File: config.mk
export PLATFORM = ihp-sg13g2
export DESIGN_NAME = shifter_result_buffer_flat
export DESIGN_NICKNAME = d
export VERILOG_FILES = /design/src/rtl/shifter_result_buffer_if.sv /design/src/rtl/shifter_result_buffer.sv /design/src/flat_wrapper.sv
export SDC_FILE = /design/constraint.sdc
export NUM_CORES = 1
export LEC_CHECK = 0
export ABC_AREA = 1
export BUFFER_PORTS_ARGS = -buffer_cell sg13g2_buf_2
export CORE_MARGIN = 22
export CORE_UTILIZATION = 59
export CTS_BUF_LIST = sg13g2_buf_4
export CTS_CLUSTER_DIAMETER = 50
export DETAILED_ROUTE_END_ITERATION = 8
export PLACE_DENSITY = 0.93
export SLEW_MARGIN = 10
export SYNTH_ARGS = -nofsm -noshare
export SYNTH_HDL_FRONTEND = slang
export SYNTH_SLANG_ARGS = --single-unit
File: constraint.sdc
create_clock -name clk -period 1.2 [get_ports clk]
set_input_delay 0.24 -clock clk [delete_from_list [all_inputs] [get_ports clk]]
set_output_delay 0.24 -clock clk [all_outputs]
set_load 0.05 [all_outputs]
File: src/rtl/shifter_result_buffer_if.sv
// Handshake and status bundle between the shifter, the result buffer and
// the ALU writeback path. master = the side that feeds/consumes the buffer,
// slave = the buffer itself.
interface shifter_result_buffer_if #(
    parameter int DATA_WIDTH         = 8,
    parameter int SHIFT_AMOUNT_WIDTH = $clog2(DATA_WIDTH),
    parameter int DEPTH              = 4
);
    localparam int LEVEL_WIDTH = $clog2(DEPTH + 1);

    logic                          in_valid;
    logic                          in_ready;
    logic [DATA_WIDTH-1:0]         in_data;
    logic [SHIFT_AMOUNT_WIDTH-1:0] in_shift_amount;
    logic [1:0]                    in_shift_op;
    logic [DATA_WIDTH-1:0]         in_result;

    logic                          out_valid;
    logic                          out_ready;
    logic [DATA_WIDTH-1:0]         out_result;
    logic                          out_zero;
    logic                          out_neg;
    logic                          out_carry;
    logic                          out_illegal;

    logic [LEVEL_WIDTH-1:0]        level;
    logic                          full;
    logic                          empty;

    modport master (
        output in_valid, in_data, in_shift_amount, in_shift_op, in_result,
        output out_ready,
        input  in_ready,
        input  out_valid, out_result, out_zero, out_neg, out_carry, out_illegal,
        input  level, full, empty
    );

    modport slave (
        input  in_valid, in_data, in_shift_amount, in_shift_op, in_result,
        input  out_ready,
        output in_ready,
        output out_valid, out_result, out_zero, out_neg, out_carry, out_illegal,
        output level, full, empty
    );
endinterface

File: src/rtl/shifter_result_buffer.sv
// Registered output stage behind the combinational shifter. Derives status
// flags at push time and queues {result, zero, neg, carry, illegal} in a
// DEPTH-entry FIFO presented to writeback with valid/ready.
// DEPTH must be a power of two and at least 2 so the pointers wrap freely.
module shifter_result_buffer #(
    parameter int DATA_WIDTH         = 8,
    parameter int SHIFT_AMOUNT_WIDTH = $clog2(DATA_WIDTH),
    parameter int DEPTH              = 4
) (
    input logic                 clk,
    input logic                 rst,
    shifter_result_buffer_if.slave bus
);
    localparam int PTR_W = $clog2(DEPTH);
    localparam int LVL_W = $clog2(DEPTH + 1);

    typedef struct packed {
        logic [DATA_WIDTH-1:0] result;
        logic                  zero;
        logic                  neg;
        logic                  carry;
        logic                  illegal;
    } entry_t;

    entry_t                        mem [DEPTH];
    entry_t                        new_entry;
    entry_t                        head;
    logic [PTR_W-1:0]              wr_ptr;
    logic [PTR_W-1:0]              rd_ptr;
    logic [LVL_W-1:0]              level_q;
    logic                          full_w;
    logic                          empty_w;
    logic                          push;
    logic                          pop;
    logic [SHIFT_AMOUNT_WIDTH-1:0] sll_idx;
    logic [SHIFT_AMOUNT_WIDTH-1:0] srl_idx;

    // Status depends only on the registered level, never on same-cycle handshakes.
    assign full_w  = (level_q == LVL_W'(DEPTH));
    assign empty_w = (level_q == '0);
    assign push    = bus.in_valid && !full_w;
    assign pop     = bus.out_ready && !empty_w;

    // Bit that left the word last: for SLL it sits at DATA_WIDTH-amt, for
    // SRL/SRA at amt-1. Only used when amt != 0.
    assign sll_idx = SHIFT_AMOUNT_WIDTH'(DATA_WIDTH - int'(bus.in_shift_amount));
    assign srl_idx = bus.in_shift_amount - SHIFT_AMOUNT_WIDTH'(1);

    // Build the entry to be stored from the upstream operands and result.
    always_comb begin
        new_entry         = '0;
        new_entry.result  = bus.in_result;
        new_entry.zero    = (bus.in_result == '0);
        new_entry.neg     = bus.in_result[DATA_WIDTH-1];
        new_entry.illegal = (bus.in_shift_op == 2'b11);
        new_entry.carry   = 1'b0;
        if (bus.in_shift_amount != '0) begin
            case (bus.in_shift_op)
                2'b00:        new_entry.carry = bus.in_data[sll_idx];
                2'b01, 2'b10: new_entry.carry = bus.in_data[srl_idx];
                default:      new_entry.carry = 1'b0;
            endcase
        end
    end

    // Storage is not cleared on reset; empty masking hides stale contents.
    always_ff @(posedge clk) begin
        if (push && !rst) begin
            mem[wr_ptr] <= new_entry;
        end
    end

    // Pointers and occupancy counter.
    always_ff @(posedge clk) begin
        if (rst) begin
            wr_ptr  <= '0;
            rd_ptr  <= '0;
            level_q <= '0;
        end else begin
            if (push) begin
                wr_ptr <= wr_ptr + PTR_W'(1);
            end
            if (pop) begin
                rd_ptr <= rd_ptr + PTR_W'(1);
            end
            if (push && !pop) begin
                level_q <= level_q + LVL_W'(1);
            end else if (pop && !push) begin
                level_q <= level_q - LVL_W'(1);
            end
        end
    end

    // Head entry, forced to zero while the queue is empty.
    always_comb begin
        head = empty_w ? '0 : mem[rd_ptr];
    end

    assign bus.in_ready    = !full_w;
    assign bus.out_valid   = !empty_w;
    assign bus.out_result  = head.result;
    assign bus.out_zero    = head.zero;
    assign bus.out_neg     = head.neg;
    assign bus.out_carry   = head.carry;
    assign bus.out_illegal = head.illegal;
    assign bus.level       = level_q;
    assign bus.full        = full_w;
    assign bus.empty       = empty_w;
endmodule

File: src/flat_wrapper.sv
// flat-port wrapper written by rule: the top's interface ports become plain ports
module shifter_result_buffer_flat 
#(
    parameter int DATA_WIDTH         = 8,
    parameter int SHIFT_AMOUNT_WIDTH = $clog2(DATA_WIDTH),
    parameter int DEPTH              = 4
)
  (clk, rst, bus_in_valid, bus_in_data, bus_in_shift_amount, bus_in_shift_op, bus_in_result, bus_out_ready, bus_in_ready, bus_out_valid, bus_out_result, bus_out_zero, bus_out_neg, bus_out_carry, bus_out_illegal, bus_level, bus_full, bus_empty);
  shifter_result_buffer_if #(.DATA_WIDTH(DATA_WIDTH), .SHIFT_AMOUNT_WIDTH(SHIFT_AMOUNT_WIDTH), .DEPTH(DEPTH)) bus_i ();
  input logic clk;
  input logic rst;
  input wire logic [$bits(bus_i.in_valid)-1:0] bus_in_valid;
  input wire logic [$bits(bus_i.in_data)-1:0] bus_in_data;
  input wire logic [$bits(bus_i.in_shift_amount)-1:0] bus_in_shift_amount;
  input wire logic [$bits(bus_i.in_shift_op)-1:0] bus_in_shift_op;
  input wire logic [$bits(bus_i.in_result)-1:0] bus_in_result;
  input wire logic [$bits(bus_i.out_ready)-1:0] bus_out_ready;
  output wire logic [$bits(bus_i.in_ready)-1:0] bus_in_ready;
  output wire logic [$bits(bus_i.out_valid)-1:0] bus_out_valid;
  output wire logic [$bits(bus_i.out_result)-1:0] bus_out_result;
  output wire logic [$bits(bus_i.out_zero)-1:0] bus_out_zero;
  output wire logic [$bits(bus_i.out_neg)-1:0] bus_out_neg;
  output wire logic [$bits(bus_i.out_carry)-1:0] bus_out_carry;
  output wire logic [$bits(bus_i.out_illegal)-1:0] bus_out_illegal;
  output wire logic [$bits(bus_i.level)-1:0] bus_level;
  output wire logic [$bits(bus_i.full)-1:0] bus_full;
  output wire logic [$bits(bus_i.empty)-1:0] bus_empty;
  assign bus_i.in_valid = bus_in_valid;
  assign bus_i.in_data = bus_in_data;
  assign bus_i.in_shift_amount = bus_in_shift_amount;
  assign bus_i.in_shift_op = bus_in_shift_op;
  assign bus_i.in_result = bus_in_result;
  assign bus_i.out_ready = bus_out_ready;
  assign bus_in_ready = bus_i.in_ready;
  assign bus_out_valid = bus_i.out_valid;
  assign bus_out_result = bus_i.out_result;
  assign bus_out_zero = bus_i.out_zero;
  assign bus_out_neg = bus_i.out_neg;
  assign bus_out_carry = bus_i.out_carry;
  assign bus_out_illegal = bus_i.out_illegal;
  assign bus_level = bus_i.level;
  assign bus_full = bus_i.full;
  assign bus_empty = bus_i.empty;
  shifter_result_buffer #(.DATA_WIDTH(DATA_WIDTH), .SHIFT_AMOUNT_WIDTH(SHIFT_AMOUNT_WIDTH), .DEPTH(DEPTH)) u_core (.clk(clk), .rst(rst), .bus(bus_i));
endmodule
File: ihp-sg13g2_excerpts/config.mk
# From ihp-sg13g2/config.mk (excerpt)
# A value set with ?= is a default, which the design's own settings replace.
export DONT_USE_CELLS += \
sg13g2_lgcp_1 \
sg13g2_sighold \
sg13g2_slgcp_1 \
sg13g2_dfrbp_2
export CORE_MARGIN ?= 17.5
export PLACE_DENSITY ?= 0.65
export MIN_ROUTING_LAYER    ?= Metal2
export MAX_ROUTING_LAYER    ?= Metal5
File: ihp-sg13g2_excerpts/tech.lef
# From ihp-sg13g2/lef/sg13g2_tech.lef (excerpt)
LAYER Metal2
  TYPE ROUTING ;
  DIRECTION VERTICAL ;
  PITCH 0.48 ;
  WIDTH 0.20 ;
END Metal2
LAYER Metal3
  TYPE ROUTING ;
  DIRECTION HORIZONTAL ;
  PITCH 0.42 ;
  WIDTH 0.20 ;
END Metal3
LAYER Metal4
  TYPE ROUTING ;
  DIRECTION VERTICAL ;
  PITCH 0.48 ;
  WIDTH 0.20 ;
END Metal4
LAYER Metal5
  TYPE ROUTING ;
  DIRECTION HORIZONTAL ;
  PITCH 0.42 ;
  WIDTH 0.20 ;
END Metal5
# From ihp-sg13g2/lef/sg13g2_stdcell.lef (excerpt)
SITE CoreSite
  CLASS CORE ;
  SIZE 0.48 BY 3.78 ;
END CoreSite
File: ihp-sg13g2_excerpts/setRC.tcl
# From ihp-sg13g2/setRC.tcl (excerpt)
# kohm/um and pF/um, for estimates until the routed wires are extracted.
set_layer_rc -layer Metal2 -resistance 2.53519E-03 -capacitance 1.69121E-04
set_layer_rc -layer Metal3 -resistance 1.54329E-03 -capacitance 1.82832E-04
set_layer_rc -layer Metal4 -resistance 6.31424E-04 -capacitance 1.66454E-04
set_layer_rc -layer Metal5 -resistance 6.84051E-04 -capacitance 8.57431E-05
set_wire_rc -signal -resistance 2.07259E-03 -capacitance 1.73072E-04
set_wire_rc -clock -resistance 2.48603E-03 -capacitance 1.44812E-04
File: ihp-sg13g2_excerpts/cells.lib
/* Parts of the Liberty data used for synthesis and timing (excerpt, values as in the source).
   Cells: for some kinds of gate, the type with the most total area after synthesis of the first
   run. Some cells of the worst setup path after synthesis of the first run are included. Some of
   that path's arcs have their delay table, with only the index points near the path's slews and
   loads. Where several tables fit an arc's edges, the slowest sets its delay; tables that set no
   delay on this path are left out. Further tables are examples, with their first few index points
   only. Other cells, attributes and tables are omitted. */
/* ihp-sg13g2/lib/sg13g2_stdcell_typ_1p20V_25C.lib */
library (sg13g2_stdcell_typ_1p20V_25C) {
  delay_model : table_lookup;
  capacitive_load_unit (1,pf);
  leakage_power_unit : "1pW";
  time_unit : "1ns";
  voltage_unit : "1V";
  input_threshold_pct_fall : 50;
  input_threshold_pct_rise : 50;
  nom_temperature : 25;
  nom_voltage : 1.2;
  output_threshold_pct_fall : 50;
  output_threshold_pct_rise : 50;
  slew_lower_threshold_pct_fall : 20;
  slew_lower_threshold_pct_rise : 20;
  slew_upper_threshold_pct_fall : 80;
  slew_upper_threshold_pct_rise : 80;
  operating_conditions (sg13g2_stdcell_typ_1p20V_25C) {
    process : 1;
    temperature : 25;
    voltage : 1.2;
  }
  power_lut_template (POWER_7x7ds1) {
    variable_1 : input_transition_time;
    variable_2 : total_output_net_capacitance;
  }
  lu_table_template (TIMING_DELAY_7x7ds1) {
    variable_1 : input_net_transition;
    variable_2 : total_output_net_capacitance;
  }
  power_lut_template (passive_POWER_7x1ds1) {
    variable_1 : input_transition_time;
  }
  cell (sg13g2_a21oi_1) {
    area : 9.072;
    cell_leakage_power : 114.477;
    pin (Y) {
      direction : "output";
      function : "!((A1*A2)+B1)";
      max_capacitance : 0.3;
      timing () {
        related_pin : "B1";
        timing_sense : negative_unate;
        timing_type : combinational;
        when : "(A1 * !A2)";
        cell_rise (TIMING_DELAY_7x7ds1) {
          index_1 ("0.174, 0.3294, 0.6408");
          index_2 ("0.039, 0.0648");
          values ( \
            "0.338496, 0.488213", \
            "0.407092, 0.56081", \
            "0.520893, 0.695059" \
          );
        }
      }
      internal_power () {
        related_pin : "B1";
        rise_power (POWER_7x7ds1) {
          index_1 ("0.0186, 0.0966, 0.174");
          index_2 ("0.001, 0.0234, 0.039");
          values ( \
            "0.00220478, 0.00264468, 0.0026041", \
            "0.00214634, 0.00240001, 0.00244723", \
            "0.00229774, 0.00232475, 0.00238325" \
          );
        }
      }
    }
    pin (A1) {
      direction : "input";
      capacitance : 0.00301392;
    }
    pin (A2) {
      direction : "input";
      capacitance : 0.00304949;
    }
    pin (B1) {
      direction : "input";
      capacitance : 0.00287829;
    }
  }
  cell (sg13g2_buf_1) {
    area : 7.2576;
    pin (X) {
      direction : "output";
      function : "A";
      max_capacitance : 0.3;
      timing () {
        related_pin : "A";
        timing_sense : positive_unate;
        timing_type : combinational;
        cell_fall (TIMING_DELAY_7x7ds1) {
          index_1 ("0.0186, 0.0966");
          index_2 ("0.0648, 0.108");
          values ( \
            "0.200168, 0.296146", \
            "0.234525, 0.330515" \
          );
        }
      }
    }
    pin (A) {
      direction : "input";
      capacitance : 0.00226339;
    }
  }
  cell (sg13g2_dfrbpq_1) {
    area : 48.9888;
    cell_leakage_power : 510.516;
    pin (Q) {
      direction : "output";
      function : "IQ";
      max_capacitance : 0.3;
      timing () {
        related_pin : "CLK";
        timing_sense : non_unate;
        timing_type : rising_edge;
        cell_rise (TIMING_DELAY_7x7ds1) {
          index_1 ("0.0186, 0.0966");
          index_2 ("0.039, 0.0648");
          values ( \
            "0.264872, 0.336742", \
            "0.303134, 0.374646" \
          );
        }
      }
    }
    pin (CLK) {
      direction : "input";
      capacitance : 0.00276968;
      internal_power () {
        rise_power (passive_POWER_7x1ds1) {
          index_1 ("0.0186, 0.0966, 0.174");
          values ( \
            "0.0110468, 0.0106605, 0.0106869" \
          );
        }
      }
    }
    pin (D) {
      direction : "input";
      capacitance : 0.00141962;
    }
    pin (RESET_B) {
      direction : "input";
      capacitance : 0.00508666;
    }
    ff (IQ,IQN) {
      clear : "RESET_B'";
      clocked_on : "CLK";
      next_state : "D";
    }
  }
  cell (sg13g2_inv_1) {
    area : 5.4432;
    pin (Y) {
      direction : "output";
      function : "!(A)";
      max_capacitance : 0.3;
      timing () {
        related_pin : "A";
        timing_sense : negative_unate;
        timing_type : combinational;
        cell_fall (TIMING_DELAY_7x7ds1) {
          index_1 ("0.0966, 0.174, 0.3294");
          index_2 ("0.001, 0.0234");
          values ( \
            "0.0396842, 0.11785", \
            "0.0504068, 0.151895", \
            "0.0639681, 0.20284" \
          );
        }
      }
    }
    pin (A) {
      direction : "input";
      capacitance : 0.00286745;
    }
  }
  cell (sg13g2_nand2_1) {
    area : 7.2576;
    cell_leakage_power : 81.2456;
    pin (Y) {
      direction : "output";
      function : "!(A*B)";
      max_capacitance : 0.3;
      timing () {
        related_pin : "A";
        timing_sense : negative_unate;
        timing_type : combinational;
        cell_rise (TIMING_DELAY_7x7ds1) {
          index_1 ("0.0186, 0.0966");
          index_2 ("0.039, 0.0648");
          values ( \
            "0.130096, 0.20142", \
            "0.174291, 0.246105" \
          );
        }
      }
    }
    pin (A) {
      direction : "input";
      capacitance : 0.00288593;
    }
    pin (B) {
      direction : "input";
      capacitance : 0.00297812;
    }
  }
  cell (sg13g2_nor2_1) {
    area : 7.2576;
    cell_leakage_power : 82.9235;
    pin (Y) {
      direction : "output";
      function : "!(A+B)";
      max_capacitance : 0.3;
    }
    pin (A) {
      direction : "input";
      capacitance : 0.00304068;
    }
    pin (B) {
      direction : "input";
      capacitance : 0.00291906;
    }
  }
  cell (sg13g2_nor2_2) {
    area : 10.8864;
    pin (Y) {
      direction : "output";
      function : "!(A+B)";
      max_capacitance : 0.3;
      timing () {
        related_pin : "A";
        timing_sense : negative_unate;
        timing_type : combinational;
        cell_fall (TIMING_DELAY_7x7ds1) {
          index_1 ("0.0966, 0.174, 0.3294");
          index_2 ("0.001, 0.0234");
          values ( \
            "0.0488899, 0.091966", \
            "0.0630889, 0.119788", \
            "0.0821447, 0.160538" \
          );
        }
      }
    }
    pin (A) {
      direction : "input";
      capacitance : 0.00580332;
    }
    pin (B) {
      direction : "input";
      capacitance : 0.00560432;
    }
  }
}
== The excerpt's cells in the synthesized netlist of the first run ==
{| class="wikitable"
|+ Instances and area
! library cell !! number !! area (um2)
|-
| dfrbpq_1 || 53 || 2596.4
|-
| a21oi_1 || 54 || 489.9
|-
| nand2_1 || 40 || 290.3
|-
| nor2_1 || 40 || 290.3
|-
| inv_1 || 42 || 228.6
|-
| buf_1 || 8 || 58.1
|-
| nor2_2 || 3 || 32.7
|-
| other types (17) || 111 || 1197.5
|-
| total || 351 || 5183.7
|}

== Slew, load and delay along the worst setup path after synthesis of the first run ==
No wires, ideal clock.

* Kind: register to output
* Launch clock arrival: 0.0000 ns

{| class="wikitable"
|+ Arc by arc
! library cell !! arc !! transitions !! input transition (ns) !! fanout !! load (pF) !! cell delay (ns)
|-
| dfrbpq_1 || CLK->Q || rise->rise || 0.0000 || 4 || 0.0645 || 0.3268
|-
| nor2_2 || A->Y || rise->fall || 0.2678 || 3 || 0.0112 || 0.1064
|-
| nand2_1 || A->Y || fall->rise || 0.0730 || 3 || 0.0558 || 0.2078
|-
| inv_1 || A->Y || rise->fall || 0.2386 || 3 || 0.0078 || 0.0918
|-
| buf_1 || A->X || fall->fall || 0.0677 || 10 || 0.0753 || 0.2451
|-
| a21oi_1 || B1->Y || fall->rise || 0.2354 || 2 || 0.0523 || 0.4436
|-
| buf_1 || A->X || rise->rise || 0.4620 || 1 || 0.0500 || 0.2963
|}

* Data arrival time: 1.7177 ns
* Required time: 0.9600 ns
* Setup slack: -0.7577 ns

==> impl_metrics.toml, run 1 <==
[finish]
drive_gt1_share_pct = 23.5
fin_util_pct = 79.5
finish.instance_area_mm2 = 0.00675
final_common_cell = "tiehi"
mostFrequentLayoutCells = "tiehi (53), dfrbpq_1 (48), inv_1 (46)"
diodes = 0
stdcell_count = 490
fin_nets = 510
area_growth_pct = 30.2

[logic_synthesis]
netlist_instances = 351
synth_seq_cells = 53
avgSynthCellArea_um2 = 14.8
syn-cell-area_mm2 = 0.00518
synthTopCellsByArea = "dfrbpq_1 (50%), a21oi_1 (9.5%), nand2_1 (5.6%)"
yosysWarnings = 1
seq_area_frac_synth_pct = 50.1
netlist.area_leader.share_pct = 50.1
yosys.area.top_type = "dfrbpq_1"
yosys.cell_types.count = 24

[clock_tree]
clk_latency_ps = 240
clockBufferDepth = 2
htree_levels = 3
cts_tree = "done"
cts_made_buffers = 9
cts_root_buffer = "buf_4"
clkTransAtPathRegs_ps = 50
clock-sinks = 53

[sta]
fin_crit_sh_pct = 105
max-slew-margin-rel_pct = 93.7
fin_crit_ps = 1260
max_clock_freq_mhz = 794
timing.final.ws_setup_ps = -59.8
tightest_slew_ps = 158
final-hold-violation-count = 0
drv_slew = 0
holdWs_ps = 175
rsz0062_at_grt = "yes"
fin_worst_skew_ps = 10.1
setup_violations = 10
drv_fanout = 0
fin_setup_tns_ps = -242

[pwr]
power.total_mw = 6.84
total_leakage_power_nw = 161
peakVddDrop_mv = 12.6
power.density_mw_per_mm2 = 1010

[routing]
drt-metal2-wl_um = 6250
dr.pass1.iters = 4
post_drt_via_cell_ratio = 5.40
drc = 0
ant_nets = 0
wire_per_inst_um = 22.2
metal4_length_um = 528
drtIter0Drc = 188
top_layer_used = "Metal4"
vias = 2644
wl_metal3_um = 4100
drt_wl_total_um = 10900

[setup_path]
cp-start-kind = "flip-flop"
required_ps = 960
rr_startpoint = "u_core.bus.level[0]"
r2r_setup_slack_ps = 110
crit_fanout = 7
r2r_end = "u_core.mem[3][6]"
critPathArrivalTime_ps = 1020
ff2ff_path_depth = 10
path_class = "reg2out"
setup.worst_path.end_class = "output pin"

[hold_path]
min_path_type = "in2reg"
whs_path_depth = 3
hold_start = "bus_in_result[4]"
min_to = "u_core.mem[2][8]"

[grt]
grt_pass1_vias = 2638
grt-ovfl-total = 0
grt_max_degree = 9
antenna_found_initial = 0
grt_usage_pct = 7.75
grt_pass1_wl_um = 16700

[place]
gp_congestion = 0.545
placedCellCount = 464
post_dp_cell_area_mm2 = 0.00606
dp_hpwl_um = 7840
dp_slack_ps = 33.2
io_buffers = 43

[outcome]
status = "finished with violations"
violations = "negative setup slack"

[die]
dieHeight_um = 138
tapCellCount = 0
ioPinCount = 44
initial_core_util_pct = 61.0
core_mm2 = 0.00849
die_x_um = 138
num_rows = 24
fp.dieArea_mm2 = 0.0190

[flow_run]
drv_cap = 0
## how the worst max path moves through the flow
stage / endpoint / slack, ps / depth (start not counted)
floorplan: bus_out_result[7] / -60 / 6
global placement: u_core.mem[3][10] / 100 / 10
detailed placement: u_core.mem[1][6] / 30 / 9
CTS: bus_out_neg / -40 / 6
global route: bus_out_neg / -130 / 6
finish: bus_out_neg / -60 / 6
## cells by family after synthesis
kind of cell,count (synthesis),share of synthesized area (%)
buf+inv,61,9.59
compound gates,83,14.7
flops,53,50.1
xor+xnor,1,0.280
mux,2,0.700
other cells,1,0.140
simple gates,150,24.5
## critical path, stage by stage, from the launching register on
cell	delay, ps
dfrbpq_2	220
inv_4	50
buf_2	100
a21oi_1	80
o21ai_1	80
a21oi_2	140
buf_8	120
## what timing repair did
action	CTS	global route
endpoints found under the hold margin	0	0
setup buffers	4	6
hold buffers	0	0
pin swaps	15	11
gates resized for setup	57	14
setup endpoints to repair	13	30
## cell usage after synthesis
cell type / instances
a21oi_1: 54
dfrbpq_1: 53
inv_1: 42
nand2_1: 40
nor2_1: 40
o21ai_1: 27
nand2b_1: 26
nand3_1: 17
buf_1: 8
nor2b_1: 8
buf_8: 7
nor3_1: 6
nor3_2: 5
nand2_2: 3
nor2_2: 3
a21oi_2: 2
buf_4: 2
mux2_1: 2
buf_2: 1
inv_2: 1
nand3b_1: 1
nand4_1: 1
tiehi: 1
xor2_1: 1
## metal layers
| metal | up-vias | global-route usage (%) |
|---|---|---|
| Metal5 | - | 0 |
| Metal4 | 0 | 0 |
| Metal2 | 1174 | 21.7 |
| Metal3 | 83 | 10.7 |
| Metal1 | 1387 | - |
## report_power, final
part	total (mW)	switching, mW	internal (mW)
sequential	3.46	0.217	3.24
clock	0.688	0.393	0.295
combinational	2.70	1.51	1.19
## layout make-up
class                      instances  area [um^2]
tie                               53          385
multi-input combinational        236         2180
sequential                        53         2610
fill                             353         1740
timing repair buffer              89         1160
inverter                          43          249
clock buffer                       9          131
clock inverter                     7         38.1
## registers in the layout (all words and copies together) (netlist names), named ones only
register,cells
u_core.bus.level,3
u_core.wr_ptr,2
u_core.mem,44
u_core.rd_ptr,2
Power figures use the tool's default switching activity.
==> inputs of run 2 (changes only) <==
ABC_AREA = not set   (was 1)
CORE_UTILIZATION = 58   (was 59)
PLACE_DENSITY = 0.92   (was 0.93)
==> impl_metrics.toml, run 2 <==
[sta]
final-hold-violation-count = 0
holdWs_ps = 225
fin_worst_skew_ps = 6.14
timing.final.ws_setup_ps = -21.5
max_clock_freq_mhz = 819
fin_setup_tns_ps = -108
drv_fanout = 0
rsz0062_at_grt = "yes"
setup_violations = 7
drv_slew = 0
max-slew-margin-rel_pct = 87.4
fin_crit_sh_pct = 102
tightest_slew_ps = 317
fin_crit_ps = 1220

[die]
fp.dieArea_mm2 = 0.0183
die_x_um = 135
core_mm2 = 0.00789
num_rows = 23
tapCellCount = 0
ioPinCount = 44
initial_core_util_pct = 61.2
dieHeight_um = 135

[pwr]
power.total_mw = 4.56
total_leakage_power_nw = 160
power.density_mw_per_mm2 = 738
peakVddDrop_mv = 5.39

[flow_run]
drv_cap = 0

[logic_synthesis]
avgSynthCellArea_um2 = 23.7
yosysWarnings = 1
ys.flop_type = "dfrbpq_1"
netlist.area_leader.share_pct = 53.8
netlist_instances = 204
synth_common_cells = "dfrbpq_1 (53), mux2_1 (48), nor2b_1 (16)"
seq_area_frac_synth_pct = 53.8
yosys.cell_types.count = 30
syn-cell-area_mm2 = 0.00483
synth_seq_cells = 53
yosys.area.top_type = "dfrbpq_1"
synthTopCellsByArea = "dfrbpq_1 (54%), mux2_1 (18%), mux4_1 (9.5%)"
yosysMostFrequentCell = "dfrbpq_1"

[finish]
drive_gt1_share_pct = 25.7
stdcell_count = 327
area_growth_pct = 28.1
largest_reg_flops = 44
regMostFlops = "u_core.mem"
fillerInstances = 289
mostFrequentLayoutCells = "tiehi (53), mux2_1 (48), dfrbpq_1 (48)"
diodes = 0
fin_nets = 347
final_common_cell = "tiehi"

[setup_path]
cp-start-kind = "flip-flop"
setup.worst_path.end_class = "output pin"
required_ps = 960
crit_fanout = 6
path_class = "reg2out"
critPathArrivalTime_ps = 980

[routing]
drc = 0
vias = 1826
dr.pass1.iters = 4
drtIter0Drc = 97
ant_nets = 0
wire_per_inst_um = 26.7
post_drt_via_cell_ratio = 5.58
drt_wl_total_um = 8740

[outcome]
status = "finished with violations"
violations = "negative setup slack"

[clock_tree]
cts_root_buffer = "buf_4"
cts_tree = "done"
clock-sinks = 53
clk_latency_ps = 240
clockBufferDepth = 2
cts_made_buffers = 9
hold_buffers = 0
htree_levels = 3
clkTransAtPathRegs_ps = 50

[hold_path]
min_path_type = "in2reg"

[grt]
grt-ovfl-total = 0
grt_pass1_vias = 1939
grt_max_degree = 9
antenna_found_initial = 0
grt_pass1_wl_um = 13600
grt_usage_pct = 6.96

[place]
gp_congestion = 0.523
io_buffers = 43
placedCellCount = 310
dp_slack_ps = 11.2
dp_hpwl_um = 6530
run 2: changes by cell type after synthesis, sizes merged, moves of 8 or more:
cell    delta
nor2      -33
mux2      +46
mux4      +12
nand2     -38
nand3     -15
nand2b    -22
o21ai     -20
inv       -38
nor2b     +10
nor3       -8
a21oi     -52
run 2: cell type report:
type	count	area, um^2	share of cell area (%)
inverters	5	32.7	0.528
clock inverters	7	38.1	0.616
flip-flops and latches	53	2610	42.1
multi-input cells	133	2100	33.9
clock buffers	9	131	2.11
tie cells	53	385	6.22
repair buffers	67	896	14.5
run 2: worst paths after layout:
| kind | start | end | slack (ps) | cells past startpoint |
|---|---|---|---|---|
| hold reg to reg | u_core.mem[2][10] | u_core.mem[2][10] | 320 | 1 |
| setup reg to reg | u_core.bus.level[2] | u_core.mem[3][10] | 60 | 6 |
| hold / removal | bus_in_result[7] | u_core.mem[3][2] | 230 | 2 |
| setup / recovery | flip-flop | bus_out_result[5] | -20 | 4 |
run 2: cell families (layout without fill, tap and decap cells):
group | Yosys count | count (layout) | synth area share (%)
compound gates | 15 | 15 | 3.20
xor+xnor | 5 | 5 | 1.50
buf+inv | 17 | 88 | 3.61
flops | 53 | 53 | 53.8
mux | 60 | 60 | 27.5
other cells | 1 | 53 | 0.150
simple gates | 53 | 53 | 10.2
run 2: critical path, stage by stage, from the launching register on:
cell and delay (ps):
dfrbpq_2 210, buf_8 100, mux4_1 200, nor2b_2 130, buf_8 110
run 2: timing repair:
action | 4_1_cts | 5_1_grt
endpoints found under the hold margin | 0 | 0
endpoints found under the setup margin | 16 | 16
setup buffers | 0 | 2
resized for setup | 45 | 6
pin swaps | 0 | 1
run 2: layer usage:
metal	vias to the layer above	share of wire [%]	wire length [um]	GRT usage [%]
Metal5	-	0	0	0
Metal4	0	2.8	243	0.0788
Metal3	39	38	3340	9.32
Metal2	812	59	5160	19.8
Metal1	975	-	-	-
run 2: per-stage QoR:
stage	instance area [um^2]	util, %
floorplan	5230	-
global placement	5690	72.1
detailed placement	5690	72.1
CTS	6110	77.5
global route	6180	78.4
finish	6180	78.4
run 2: power by group:
part	switching, mW	internal (mW)
registers	0.147	2.91
clock network	0.376	0.294
logic	0.319	0.514
total	0.841	3.72
